==> config.mk <==
export PLATFORM = ihp-sg13g2
export DESIGN_NAME = i2c_target_flat
export DESIGN_NICKNAME = d
export VERILOG_FILES = /design/src/rtl/i2c_pkg.sv /design/src/rtl/i2c_target_if.sv /design/src/rtl/i2c_sync_edge.sv /design/src/rtl/i2c_target.sv /design/src/flat_wrapper.sv
export SDC_FILE = /design/constraint.sdc
export NUM_CORES = 1
export LEC_CHECK = 0
export BUFFER_PORTS_ARGS = -buffer_cell sg13g2_buf_2
export CORE_MARGIN = 25
export CORE_UTILIZATION = 45
export DETAILED_ROUTE_END_ITERATION = 10
export GPL_TIMING_DRIVEN = 0
export HOLD_SLACK_MARGIN = 0.05
export PLACE_DENSITY = 0.74
export SLEW_MARGIN = 20
export SYNTH_ARGS = -nofsm -noshare
export SYNTH_HDL_FRONTEND = slang
export SYNTH_HIERARCHICAL = 1
export SYNTH_SLANG_ARGS = --single-unit
==> constraint.sdc <==
create_clock -name clk -period 2.5 [get_ports clk]
set_input_delay 0.125 -clock clk [delete_from_list [all_inputs] [get_ports clk]]
set_output_delay 0.125 -clock clk [all_outputs]
set_load 0.01 [all_outputs]
==> src/rtl/i2c_pkg.sv <==
// rtl/i2c_pkg.sv - shared I2C constants and target state encoding
//
// Constants shared by the I2C target and the I2C master controller:
//   ADDR_WIDTH  7-bit addressing only
//   RW_BIT      bit index of R/W in the address byte (1 = read)
//   I2C_ACK     SDA level for acknowledge
//   I2C_NACK    SDA level for not-acknowledge
//   i2c_state_t target state machine encoding
package i2c_pkg;

    localparam int   ADDR_WIDTH = 7;
    localparam int   RW_BIT     = 0;
    localparam logic I2C_ACK    = 1'b0;
    localparam logic I2C_NACK   = 1'b1;

    typedef enum logic [2:0] {
        ST_IDLE      = 3'd0,
        ST_ADDR      = 3'd1,
        ST_ADDR_ACK  = 3'd2,
        ST_WR_DATA   = 3'd3,
        ST_WR_ACK    = 3'd4,
        ST_RD_DATA   = 3'd5,
        ST_RD_ACK    = 3'd6,
        ST_WAIT_STOP = 3'd7
    } i2c_state_t;

endpackage

==> src/rtl/i2c_target_if.sv <==
// rtl/i2c_target_if.sv - pin and core-side signals of the I2C target
//
// Pin side:  scl_in, sda_in (asynchronous pin levels), sda_oe (1 pulls SDA low)
// Core side: rx_data/rx_valid (written bytes), tx_data/tx_load (read bytes),
//            busy, start_det, stop_det status pulses/levels
// Modports:  slave  - the target itself
//            master - the environment driving the pins and the core side
interface i2c_target_if;

    logic       scl_in;
    logic       sda_in;
    logic       sda_oe;
    logic [7:0] rx_data;
    logic       rx_valid;
    logic [7:0] tx_data;
    logic       tx_load;
    logic       busy;
    logic       start_det;
    logic       stop_det;

    modport slave (
        input  scl_in,
        input  sda_in,
        input  tx_data,
        output sda_oe,
        output rx_data,
        output rx_valid,
        output tx_load,
        output busy,
        output start_det,
        output stop_det
    );

    modport master (
        output scl_in,
        output sda_in,
        output tx_data,
        input  sda_oe,
        input  rx_data,
        input  rx_valid,
        input  tx_load,
        input  busy,
        input  start_det,
        input  stop_det
    );

endinterface

==> src/rtl/i2c_sync_edge.sv <==
// rtl/i2c_sync_edge.sv - pin synchroniser with history flop and edge decode
//
// Ports:
//   clk, rst  system clock, synchronous active-high reset
//   din       asynchronous pin level
//   level     synchronised level
//   rise      one-cycle pulse when level goes 0->1
//   fall      one-cycle pulse when level goes 1->0
// All flops reset to 1 so an idle-high bus produces no edge after reset.
module i2c_sync_edge #(
    parameter int STAGES = 2
) (
    input  logic clk,
    input  logic rst,
    input  logic din,
    output logic level,
    output logic rise,
    output logic fall
);

    logic [STAGES-1:0] sync_q;
    logic              hist_q;

    always_ff @(posedge clk) begin
        if (rst) begin
            sync_q <= '1;
            hist_q <= 1'b1;
        end else begin
            sync_q <= {sync_q[STAGES-2:0], din};
            hist_q <= sync_q[STAGES-1];
        end
    end

    assign level = sync_q[STAGES-1];
    assign rise  = sync_q[STAGES-1] & ~hist_q;
    assign fall  = ~sync_q[STAGES-1] & hist_q;

endmodule

==> src/rtl/i2c_target.sv <==
// rtl/i2c_target.sv - I2C target with fixed 7-bit address, read and write
//
// Ports:
//   clk           system clock, at least 16x the SCL frequency
//   rst           synchronous active-high reset
//   bus.scl_in    SCL pin level (asynchronous)
//   bus.sda_in    SDA pin level (asynchronous)
//   bus.sda_oe    1 pulls SDA low, 0 releases it; SCL is never driven
//   bus.rx_data   last byte written by the master, valid with rx_valid
//   bus.rx_valid  one-cycle pulse per received byte
//   bus.tx_data   byte to return on a read, captured while tx_load=1
//   bus.tx_load   one-cycle pulse requesting/capturing the next read byte
//   bus.busy      high from address match until STOP, mismatch or NACK
//   bus.start_det one-cycle pulse on START or repeated START
//   bus.stop_det  one-cycle pulse on STOP
module i2c_target
    import i2c_pkg::*;
#(
    parameter logic [ADDR_WIDTH-1:0] TARGET_ADDR = 7'h42,
    parameter int                    SYNC_STAGES = 2
) (
    input  logic         clk,
    input  logic         rst,
    i2c_target_if.slave  bus
);

    logic scl_lvl, scl_rise, scl_fall;
    logic sda_lvl, sda_rise, sda_fall;
    logic start_c, stop_c;

    i2c_state_t state;
    logic [2:0] bit_cnt;
    logic [7:0] shift;
    logic       ack_seen;
    logic       sda_oe_q;
    logic [7:0] rx_data_q;
    logic       rx_valid_q;
    logic       tx_load_q;
    logic       busy_q;
    logic       start_det_q;
    logic       stop_det_q;

    i2c_sync_edge #(.STAGES(SYNC_STAGES)) u_scl (
        .clk   (clk),
        .rst   (rst),
        .din   (bus.scl_in),
        .level (scl_lvl),
        .rise  (scl_rise),
        .fall  (scl_fall)
    );

    i2c_sync_edge #(.STAGES(SYNC_STAGES)) u_sda (
        .clk   (clk),
        .rst   (rst),
        .din   (bus.sda_in),
        .level (sda_lvl),
        .rise  (sda_rise),
        .fall  (sda_fall)
    );

    // Both pins share the same synchroniser depth, so SDA edges are judged
    // against the SCL level that was present when SDA actually moved.
    assign start_c = sda_fall & scl_lvl;
    assign stop_c  = sda_rise & scl_lvl;

    always_ff @(posedge clk) begin
        if (rst) begin
            state       <= ST_IDLE;
            bit_cnt     <= 3'd7;
            shift       <= 8'h00;
            ack_seen    <= 1'b0;
            sda_oe_q    <= 1'b0;
            rx_data_q   <= 8'h00;
            rx_valid_q  <= 1'b0;
            tx_load_q   <= 1'b0;
            busy_q      <= 1'b0;
            start_det_q <= 1'b0;
            stop_det_q  <= 1'b0;
        end else begin
            rx_valid_q  <= 1'b0;
            tx_load_q   <= 1'b0;
            start_det_q <= start_c;
            stop_det_q  <= stop_c;

            if (stop_c) begin
                state    <= ST_IDLE;
                bit_cnt  <= 3'd7;
                sda_oe_q <= 1'b0;
                busy_q   <= 1'b0;
                ack_seen <= 1'b0;
            end else if (start_c) begin
                // Any partial byte is dropped; the address phase restarts.
                state    <= ST_ADDR;
                bit_cnt  <= 3'd7;
                sda_oe_q <= 1'b0;
                ack_seen <= 1'b0;
            end else begin
                case (state)
                    ST_ADDR: begin
                        if (scl_rise) begin
                            shift   <= {shift[6:0], sda_lvl};
                            bit_cnt <= bit_cnt - 3'd1;
                            if (bit_cnt == 3'd0) begin
                                // shift[6:0] holds the seven address bits; the
                                // bit arriving now is R/W.
                                if (shift[6:0] == TARGET_ADDR) begin
                                    state  <= ST_ADDR_ACK;
                                    busy_q <= 1'b1;
                                end else begin
                                    state  <= ST_WAIT_STOP;
                                    busy_q <= 1'b0;
                                end
                            end
                        end
                    end

                    ST_ADDR_ACK, ST_WR_ACK: begin
                        // sda_oe doubles as the phase flag: the first fall opens
                        // the ACK slot, the second one closes it.
                        if (scl_fall) begin
                            if (!sda_oe_q) begin
                                sda_oe_q <= 1'b1;
                            end else if (state == ST_ADDR_ACK && shift[RW_BIT]) begin
                                // Keep SDA low until the first data bit is known.
                                state     <= ST_RD_DATA;
                                bit_cnt   <= 3'd7;
                                tx_load_q <= 1'b1;
                            end else begin
                                state    <= ST_WR_DATA;
                                bit_cnt  <= 3'd7;
                                sda_oe_q <= 1'b0;
                            end
                        end
                    end

                    ST_WR_DATA: begin
                        if (scl_rise) begin
                            shift   <= {shift[6:0], sda_lvl};
                            bit_cnt <= bit_cnt - 3'd1;
                            if (bit_cnt == 3'd0) begin
                                rx_data_q  <= {shift[6:0], sda_lvl};
                                rx_valid_q <= 1'b1;
                                state      <= ST_WR_ACK;
                            end
                        end
                    end

                    ST_RD_DATA: begin
                        if (tx_load_q) begin
                            shift    <= bus.tx_data;
                            sda_oe_q <= ~bus.tx_data[7];
                        end else if (scl_fall) begin
                            bit_cnt <= bit_cnt - 3'd1;
                            if (bit_cnt == 3'd0) begin
                                sda_oe_q <= 1'b0;
                                ack_seen <= 1'b0;
                                state    <= ST_RD_ACK;
                            end else begin
                                // Rotate rather than shift: the byte is reloaded
                                // from tx_data before it is sent again.
                                shift    <= {shift[6:0], shift[7]};
                                sda_oe_q <= ~shift[6];
                            end
                        end
                    end

                    ST_RD_ACK: begin
                        if (scl_rise) begin
                            if (sda_lvl == I2C_NACK) begin
                                state  <= ST_WAIT_STOP;
                                busy_q <= 1'b0;
                            end else begin
                                ack_seen <= 1'b1;
                            end
                        end else if (scl_fall && ack_seen) begin
                            ack_seen  <= 1'b0;
                            state     <= ST_RD_DATA;
                            bit_cnt   <= 3'd7;
                            tx_load_q <= 1'b1;
                        end
                    end

                    default: begin
                        // IDLE and WAIT_STOP only react to START/STOP.
                    end
                endcase
            end
        end
    end

    assign bus.sda_oe    = sda_oe_q;
    assign bus.rx_data   = rx_data_q;
    assign bus.rx_valid  = rx_valid_q;
    assign bus.tx_load   = tx_load_q;
    assign bus.busy      = busy_q;
    assign bus.start_det = start_det_q;
    assign bus.stop_det  = stop_det_q;

endmodule

==> src/flat_wrapper.sv <==
// flat-port wrapper written by rule: the top's interface ports become plain ports
module i2c_target_flat import i2c_pkg::*;
#(
    parameter logic [ADDR_WIDTH-1:0] TARGET_ADDR = 7'h42,
    parameter int                    SYNC_STAGES = 2
)
  (clk, rst, bus_scl_in, bus_sda_in, bus_tx_data, bus_sda_oe, bus_rx_data, bus_rx_valid, bus_tx_load, bus_busy, bus_start_det, bus_stop_det);
  i2c_target_if bus_i ();
  input  logic clk;
  input  logic rst;
  input wire logic [$bits(bus_i.scl_in)-1:0] bus_scl_in;
  input wire logic [$bits(bus_i.sda_in)-1:0] bus_sda_in;
  input wire logic [$bits(bus_i.tx_data)-1:0] bus_tx_data;
  output wire logic [$bits(bus_i.sda_oe)-1:0] bus_sda_oe;
  output wire logic [$bits(bus_i.rx_data)-1:0] bus_rx_data;
  output wire logic [$bits(bus_i.rx_valid)-1:0] bus_rx_valid;
  output wire logic [$bits(bus_i.tx_load)-1:0] bus_tx_load;
  output wire logic [$bits(bus_i.busy)-1:0] bus_busy;
  output wire logic [$bits(bus_i.start_det)-1:0] bus_start_det;
  output wire logic [$bits(bus_i.stop_det)-1:0] bus_stop_det;
  assign bus_i.scl_in = bus_scl_in;
  assign bus_i.sda_in = bus_sda_in;
  assign bus_i.tx_data = bus_tx_data;
  assign bus_sda_oe = bus_i.sda_oe;
  assign bus_rx_data = bus_i.rx_data;
  assign bus_rx_valid = bus_i.rx_valid;
  assign bus_tx_load = bus_i.tx_load;
  assign bus_busy = bus_i.busy;
  assign bus_start_det = bus_i.start_det;
  assign bus_stop_det = bus_i.stop_det;
  i2c_target #(.TARGET_ADDR(TARGET_ADDR), .SYNC_STAGES(SYNC_STAGES)) u_core (.clk(clk), .rst(rst), .bus(bus_i));
endmodule
==> impl_metrics.toml, run 1 <==
[status]
status = "complete, no violations"

[power]
power_frac_seq = 0.652
p_total_mw = 1.18
power.net_switching_uw = 226
swShare = 0.192
peakVddDrop_uv = 1830
combPwrFrac = 0.116
clkPwrFrac = 0.233
p_leak_nw = 224
p_per_area_nw_per_um2 = 275
internal_power_uw = 953

[setup_path]
r2r_start = "u_core/u_scl/sync_q[1]"
ff2ff_setup_slack_ps = 780
crit_path_max_incr_delay_ps = 340
endpoint_kind = "flip-flop"
crit_type = "reg -> reg"
cpMostUsedCell = "buf_1"
crit_path_top_delay_cell = "nor2b_1"
crit_required_ps = 2600
start_kind = "flip-flop"
critPathMaxFanout = 8
crit_cells = 10
path_buf_inv = 4
crit_chain = "buf_1 > nor2b_1 > nand2b_1 > a21o_1 > a221oi_1 > buf_2 > buf_8 > buf_1 > nand2_1 > a21oi_1"
ff2ff_path_depth = 10
rr_endpoint = "u_core/shift[4]"
cp.arrival_ps = 1820
critPathTopFamily = "buffers and inverters"

[cts]
htreeDepth = 3
cts.root.buffer_cell = "buf_4"
clk_path_buf_depth = 2
tritoncts = "done"
path_clk_slew_ps = 40
clkLatencyLatePin_ps = 230
cts_buffers = 9
cts_resized = 0
clock-sinks = 35
cts_setup_buffers = 0
hold_buffers = 0

[grt]
grt_overflow_total = 0
antenna_found_initial = 0
first_global_vias = 1759
grt_start_max_net_pins = 9
grtUsageTotal = 0.0475
grt_pass1_wl_mm = 10.3

[sta]
relSlewSlack = 0.862
drv_fanout = 0
setup_viol = 0
fin_crit_sh = 0.687
fmaxAchievable_mhz = 582
hold_ws_ps = 69.1
setup_tns_ps = 0
rsz0062_at_grt = "false"
clock_skew_ps = 5.94
post-route-min-period_ps = 1720
timing.final.ws_setup_ps = 783
hold_viol = 0
slew_viol_final = 0
tightest_slew_ps = 346

[route]
drtIter0Drc = 119
wire_per_inst_um = 20.4
vias = 1775
drt_wl_total_mm = 6.36
drc = 0
via_per_inst = 5.69
antenna_left = 0
firstDrtPassIters = 4

[layout]
drive_gt1_frac = 0.138
nets = 321
final_util = 0.559
areaGrowthSynthToFinish_pct = 19.9
diodes = 0
fillers = 455

[placed_design]
pre_cts_ws_ps = 842
hpwl_mm = 4.94
gp_congestion = 0.489
portBuffers = 25

[floorplanning]
start_util = 0.466
die_w_um = 139
dieArea_um2 = 19400
n_tap_cell = 0
core_um2 = 7680
rows = 23
die_h_um = 139
ioPinCount = 26

[synthesis]
yosysSeqAreaShare = 0.479
synth.distinct_cells = 29
synth_seq_cells = 35
synth_area_um2 = 3580
netlist.area_leader.share = 0.479
syn_avg_cell_area_um2 = 15.6
syn_inst = 229
synthTopCellsByCount = "nand2_1 (38), dfrbpq_1 (35), a21oi_1 (31)"
synth.most_common_cell = "nand2_1"
synth_flop_cell = "dfrbpq_1"
synth.top_cells.by_area = "dfrbpq_1 (48%), a21oi_1 (7.9%), nand2_1 (7.7%)"
ys.warnings.count = 6
synth.largest_area_cell = "dfrbpq_1"

[min_path]
whs_path_depth = 2
hold_class = "in -> reg"
min_from = "bus_scl_in"
min_to = "u_core/u_scl/sync_q[0]"

[flow_run]
maxCapViolCount = 0
[power by group through the flow]
stage / clock network, mW / registers (mW) / logic, mW
final: 0.274 / 0.769 / 0.137
after global routing: 0.308 / 0.769 / 0.150
after CTS: 0.282 / 0.768 / 0.133
after detailed placement: 0 / 0.777 / 0.132
after global placement: 0 / 0.778 / 0.125
after floorplan: 0 / 0.775 / 0.0981
[flip-flops by register name, indices dropped and copies added, names as in the netlist]
| register | flops |
|---|---|
| u_core/u_sda/hist_q | 1 |
| u_core/bit_cnt | 3 |
| u_core/bus.start_det | 1 |
| u_core/bus.rx_valid | 1 |
| u_core/u_sda/sync_q | 2 |
| u_core/shift | 8 |
| u_core/bus.tx_load | 1 |
| u_core/state | 3 |
| u_core/ack_seen | 1 |
| u_core/bus.stop_det | 1 |
| u_core/bus.busy | 1 |
| u_core/u_scl/sync_q | 2 |
| u_core/u_scl/hist_q | 1 |
| u_core/bus.rx_data | 8 |
| u_core/bus.sda_oe | 1 |
[cell usage in the layout (no fill, tap or decap), drive strengths merged, types with 5 or more instances in the layout]
cell type / n
tiehi: 35
mux2: 8
and4: 5
nor3: 8
dfrbpq: 35
nand2b: 14
a221oi: 5
inv: 13
a21oi: 32
nor2b: 8
nand2: 38
o21ai: 9
or2: 9
nor2: 13
a22oi: 6
buf: 56
[cell type report]
class                   instances  area (um^2)  area share
repair buffers                 37          323      0.0752
clock inverters                 5         27.2     0.00634
flip-flops and latches         35         1710       0.399
tie cells                      35          254      0.0592
clock buffers                   9          131      0.0304
inverters                       8         43.5      0.0101
multi-input cells             172         1660       0.386
plain buffers                  11          142      0.0330
[worst max-delay path by stage]
stage	start	end
finish	u_core/u_scl/sync_q[1]	u_core/shift[4]
global placement	u_core/u_scl/sync_q[1]	u_core/bit_cnt[1]
global route	u_core/u_scl/sync_q[1]	u_core/shift[4]
floorplan	u_core/u_scl/sync_q[1]	u_core/bit_cnt[0]
CTS	u_core/u_scl/sync_q[1]	u_core/shift[4]
detailed placement	u_core/u_scl/sync_q[1]	u_core/shift[4]
[stage by stage]
step | cells | cell area, um^2
after global routing | 312 | 4290
after floorplan | 261 | 3810
after CTS | 311 | 4280
final | 312 | 4290
after detailed placement | 297 | 4120
after global placement | 286 | 4040
[routing by layer]
layer / up-vias / routed length [um] / track usage
Metal1: 944 / - / -
Metal2: 794 / 3120 / 0.111
Metal3: 37 / 3020 / 0.0822
Metal4: 0 / 213 / 0
Metal5: - / 0 / 0
[kinds of logic (layout without fill, tap and decap cells)]
| group | count (synthesis) | count (layout) | synth area share |
|---|---|---|---|
| and+or+nand+nor | 110 | 110 | 0.272 |
| DFF | 35 | 35 | 0.479 |
| muxes | 8 | 8 | 0.0405 |
| buffers and inverters | 19 | 70 | 0.0517 |
| AOI/OAI and AO/OA | 54 | 54 | 0.151 |
| other | 3 | 35 | 0.00608 |
Note: power is estimated with default switching activity, not from simulation.
==> run 2: changes to the inputs <==
ABC_AREA = 1   (was unset)
PLACE_DENSITY = 0.77   (was 0.74)
clock period = 1.5 ns   (was 2.5 ns; I/O delays follow)
==> impl_metrics.toml, run 2 <==
[synthesis]
synth.top_cells.by_area = "dfrbpq_1 (48%), a21oi_1 (9.1%), o21ai_1 (7.0%)"
synth_seq_cells = 35
synth_simple_gate_area_frac = 0.255
synth_comb_area_leader = "simple AND/OR/NAND/NOR gates"
synth.distinct_cells = 23
muxShareOfSynthArea = 0
synth.largest_area_cell = "dfrbpq_1"
synth_compound_area_frac = 0.161
yosysSeqAreaShare = 0.476
netlist.area_leader.share = 0.476
synthTopCellsByCount = "a21oi_1 (36), dfrbpq_1 (35), inv_1 (32)"
synth_flop_cell = "dfrbpq_1"
synth_area_um2 = 3600
synth_xor_area_frac = 0
synth.most_common_cell = "a21oi_1"
syn_inst = 255
ys.warnings.count = 6
syn_avg_cell_area_um2 = 14.1

[sta]
hold_ws_ps = 81.6
slew_viol_final = 0
relSlewSlack = 0.915
post-route-min-period_ps = 1330
rsz0062_at_grt = "false"
setup_tns_ps = 0
tightest_slew_ps = 214
hold_viol = 0
clock_skew_ps = 2.76
setup_viol = 0
drv_fanout = 0
fmaxAchievable_mhz = 754
fin_crit_sh = 0.884
timing.final.ws_setup_ps = 174

[cts]
cts_resized = 0
htreeDepth = 3
clock-sinks = 35
cts_buffers = 9
cts_setup_buffers = 0
cts.root.buffer_cell = "buf_4"
clk_path_buf_depth = 2
tritoncts = "done"
hold_buffers = 2
path_clk_slew_ps = 40
clkLatencyLatePin_ps = 220

[power]
p_leak_nw = 229
peakVddDrop_uv = 5690
p_total_mw = 2.49
p_per_area_nw_per_um2 = 582

[layout]
final_util = 0.555
areaGrowthSynthToFinish_pct = 18.8
drive_gt1_frac = 0.220
nets = 341
final_cells = 332
final_cell_mix = "inv_1 (37), a21oi_1 (36), dfrbpq_1 (35), tiehi (35), o21ai_1 (28)"
diodes = 0
design_area_um2 = 4280
final_common_cell = "inv_1"

[floorplanning]
rows = 23
n_tap_cell = 0
die_h_um = 139
start_util = 0.467
ioPinCount = 26
dieArea_um2 = 19500
core_um2 = 7720
die_w_um = 139

[route]
wire_per_inst_um = 18.5
vias = 1692
via_per_inst = 5.10
antenna_left = 0
drc = 0
drtIter0Drc = 91
drt_wl_total_mm = 6.14
firstDrtPassIters = 4

[grt]
antenna_found_initial = 0
grt_pass1_wl_mm = 9.78
grt_start_max_net_pins = 9
first_global_vias = 1694
grt_overflow_total = 0
grtUsageTotal = 0.0448

[setup_path]
cp.arrival_ps = 1430
crit_required_ps = 1600
critPathMaxFanout = 8
crit_type = "reg -> reg"
endpoint_kind = "flip-flop"
start_kind = "flip-flop"

[placed_design]
pre_cts_ws_ps = 198
gp_congestion = 0.493
hpwl_mm = 4.91
dp_cells = 316
postPlaceCellArea_um2 = 4090
portBuffers = 25

[min_path]
hold_class = "in -> reg"

[status]
status = "complete, no violations"

[flow_run]
maxCapViolCount = 0
run 2: cell types whose count changed after synthesis, moves of 6 or more:
cell,previous run,this run
nand3_1,2,11
nor2_1,13,20
o21ai_1,9,28
inv_4,0,8
nor2_2,0,9
or2_1,9,0
nand2b_1,14,4
a22oi_1,6,0
nand2_1,38,25
mux2_1,8,0
inv_1,8,32
nand2_2,0,14
run 2: critical path, stage by stage, from the launching register on:
cell,delay [ps]
dfrbpq_1,290
nor2_2,80
o21ai_1,140
inv_1,80
nor3_2,90
nand2_2,80
inv_4,60
buf_8,80
buf_1,150
o21ai_1,80
a21oi_1,60
run 2: cells by family after synthesis:
group / Yosys count
and+or+nand+nor: 104
buffers and inverters: 49
other: 3
DFF: 35
AOI/OAI and AO/OA: 64
run 2: layout make-up:
cell class,count,area (um^2)
repair buffers,31,288
clock inverters,5,27.2
tie cells,35,254
plain buffers,5,76.2
inverters,44,290
flip-flops and latches,35,1710
clock buffers,9,131
multi-input cells,168,1500
fillers,466,3440
run 2: power breakdown:
| group | internal (mW) | switching [mW] |
|---|---|---|
| combinational | 0.227 | 0.331 |
| sequential | 1.40 | 0.0851 |
| clock | 0.229 | 0.219 |
| total | 1.86 | 0.634 |
run 2: path summary, 6_finish.rpt:
| kind | cells past startpoint | start | slack [ps] | end |
|---|---|---|---|---|
| setup / recovery | 10 | u_core/u_sda/sync_q[1] | 170 | u_core/shift[0] |
| hold / removal | 2 | rst | 80 | u_core/bus.start_det |
| setup reg to reg | 10 | u_core/u_sda/sync_q[1] | 170 | u_core/shift[0] |
| hold reg to reg | 2 | u_core/u_sda/sync_q[0] | 280 | u_core/u_sda/sync_q[1] |
run 2: layer usage:
| layer | track usage | wire length (um) | share of wire | vias up |
|---|---|---|---|---|
| Metal5 | 0 | 0 | 0 | - |
| Metal1 | - | - | - | 966 |
| Metal3 | 0.0709 | 2630 | 0.43 | 30 |
| Metal4 | 0 | 155 | 0.025 | 0 |
| Metal2 | 0.113 | 3350 | 0.55 | 696 |
==> run 3: changes to the inputs <==
CORE_ASPECT_RATIO = 1.2   (was unset)
CTS_BUF_LIST = sg13g2_buf_16   (was unset)
==> impl_metrics.toml, run 3 (synthesis results as in run 2) <==
[status]
status = "complete, no violations"

[sta]
hold_ws_ps = 75.9
clock_skew_ps = 3.09
slew_viol_final = 0
fin_crit_sh = 0.874
setup_viol = 0
tightest_slew_ps = 218
fmaxAchievable_mhz = 763
drv_fanout = 0
post-route-min-period_ps = 1310
setup_tns_ps = 0
relSlewSlack = 0.913
hold_viol = 0
rsz0062_at_grt = "false"

[min_path]
hold_class = "in -> reg"
whs_path_depth = 3
min_to = "u_core/u_sda/sync_q[0]"
min_from = "bus_sda_in"

[setup_path]
critPathTopFamily = "simple AND/OR/NAND/NOR gates"
endpoint_kind = "flip-flop"
ff2ff_setup_slack_ps = 190
crit_path_max_incr_delay_ps = 250
crit_required_ps = 1530
crit_chain = "nand2_2 > nand2_2 > inv_1 > nor3_2 > nand2_2 > inv_4 > buf_8 > buf_1 > o21ai_1 > a21oi_1"
r2r_start = "u_core/state[0]"
crit_path_top_delay_cell = "dfrbpq_1"
ff2ff_path_depth = 10
start_kind = "flip-flop"
critPathMaxFanout = 8
cpMostUsedCell = "nand2_2"
path_buf_inv = 4
cp.arrival_ps = 1340
rr_endpoint = "u_core/shift[6]"
crit_type = "reg -> reg"

[layout]
nets = 339
drive_gt1_frac = 0.224
design_area_um2 = 4530
final_util = 0.591
final_cell_mix = "inv_1 (37), a21oi_1 (36), tiehi (35), dfrbpq_1 (34), o21ai_1 (28)"
final_common_cell = "inv_1"
diodes = 0
areaGrowthSynthToFinish_pct = 25.7

[grt]
grt_pass1_wl_mm = 10.2
first_global_vias = 1727
antenna_found_initial = 0
grtUsageTotal = 0.0479
grt_overflow_total = 0
grt_start_max_net_pins = 9

[route]
drtIter0Drc = 131
maxUsedRoutingLayer = "Metal4"
routed-wl-metal4_um = 295
firstDrtPassIters = 4
drc = 0
wl_metal2_mm = 3.66
vias = 1713
dr_wl_metal3_mm = 2.22
antenna_left = 0
via_per_inst = 5.19
drt_wl_total_mm = 6.18
wire_per_inst_um = 18.7

[floorplanning]
die_h_um = 148
rows = 25
die_w_um = 132
n_tap_cell = 0
start_util = 0.470
ioPinCount = 26
dieArea_um2 = 19500
core_um2 = 7670

[cts]
cts_buffers = 9
clk_path_buf_depth = 2
cts.root.buffer_cell = "buf_16"
path_clk_slew_ps = 20
clkLatencyLatePin_ps = 160
cts_resized = 0
cts_setup_buffers = 0
clock-sinks = 35
hold_buffers = 0
tritoncts = "done"
htreeDepth = 3

[power]
peakVddDrop_uv = 6160
power.net_switching_uw = 740
power_frac_seq = 0.458
clkPwrFrac = 0.368
p_per_area_nw_per_um2 = 718
p_total_mw = 3.25
internal_power_mw = 2.51
combPwrFrac = 0.174
p_leak_nw = 222
swShare = 0.228

[placed_design]
hpwl_mm = 4.93
gp_congestion = 0.491
portBuffers = 25
postPlaceCellArea_um2 = 4090

[flow_run]
maxCapViolCount = 0
-- run 3: cell count changes in the layout (fill, tap and decap cells not counted), sizes merged --
cell / delta
dlygate4sd3: -2
-- run 3: worst max-delay path by stage --
stage	startpoint	end	slack, ps	depth (start not counted)
final	u_core/state[0]	u_core/shift[6]	190	10
after global routing	u_core/u_scl/sync_q[1]	u_core/shift[6]	40	10
after CTS	u_core/u_sda/sync_q[1]	u_core/shift[6]	100	10
after detailed placement	u_core/u_sda/sync_q[1]	u_core/shift[6]	130	10
after global placement	u_core/u_sda/sync_q[1]	u_core/bit_cnt[1]	270	7
after floorplan	u_core/state[0]	u_core/bus.rx_data[6]	520	9
-- run 3: layout make-up --
cell class | instances | area [um^2]
clock inverter | 5 | 27.2
fill | 429 | 3140
tie | 35 | 254
buffer | 5 | 76.2
timing repair buffer | 29 | 256
sequential | 35 | 1720
inverter | 44 | 290
clock buffer | 9 | 408
multi-input combinational | 168 | 1500
-- run 3: worst min-delay path: stages --
cell and delay (ps):
buf_2 60, inv_1 40, nand2_2 30
-- run 3: per-layer routing --
layer,global-route usage,up-vias
Metal4,0,0
Metal2,0.138,706
Metal1,-,954
Metal3,0.0629,53
Metal5,0,-
-- run 3: metrics by stage --
step	instances	setup WS, ps
floorplan	287	520
global placement	312	273
detailed placement	316	125
CTS	330	102
global route	330	40.8
finish	330	189
-- run 3: power groups by stage --
stage	combinational (mW)	clock, mW	sequential [mW]
2_1_floorplan	0.448	0	1.47
3_3_place_gp	0.539	0	1.49
3_5_place_dp	0.558	0	1.50
4_1_cts	0.561	1.21	1.49
5_1_grt	0.641	1.26	1.50
6_report	0.566	1.20	1.49
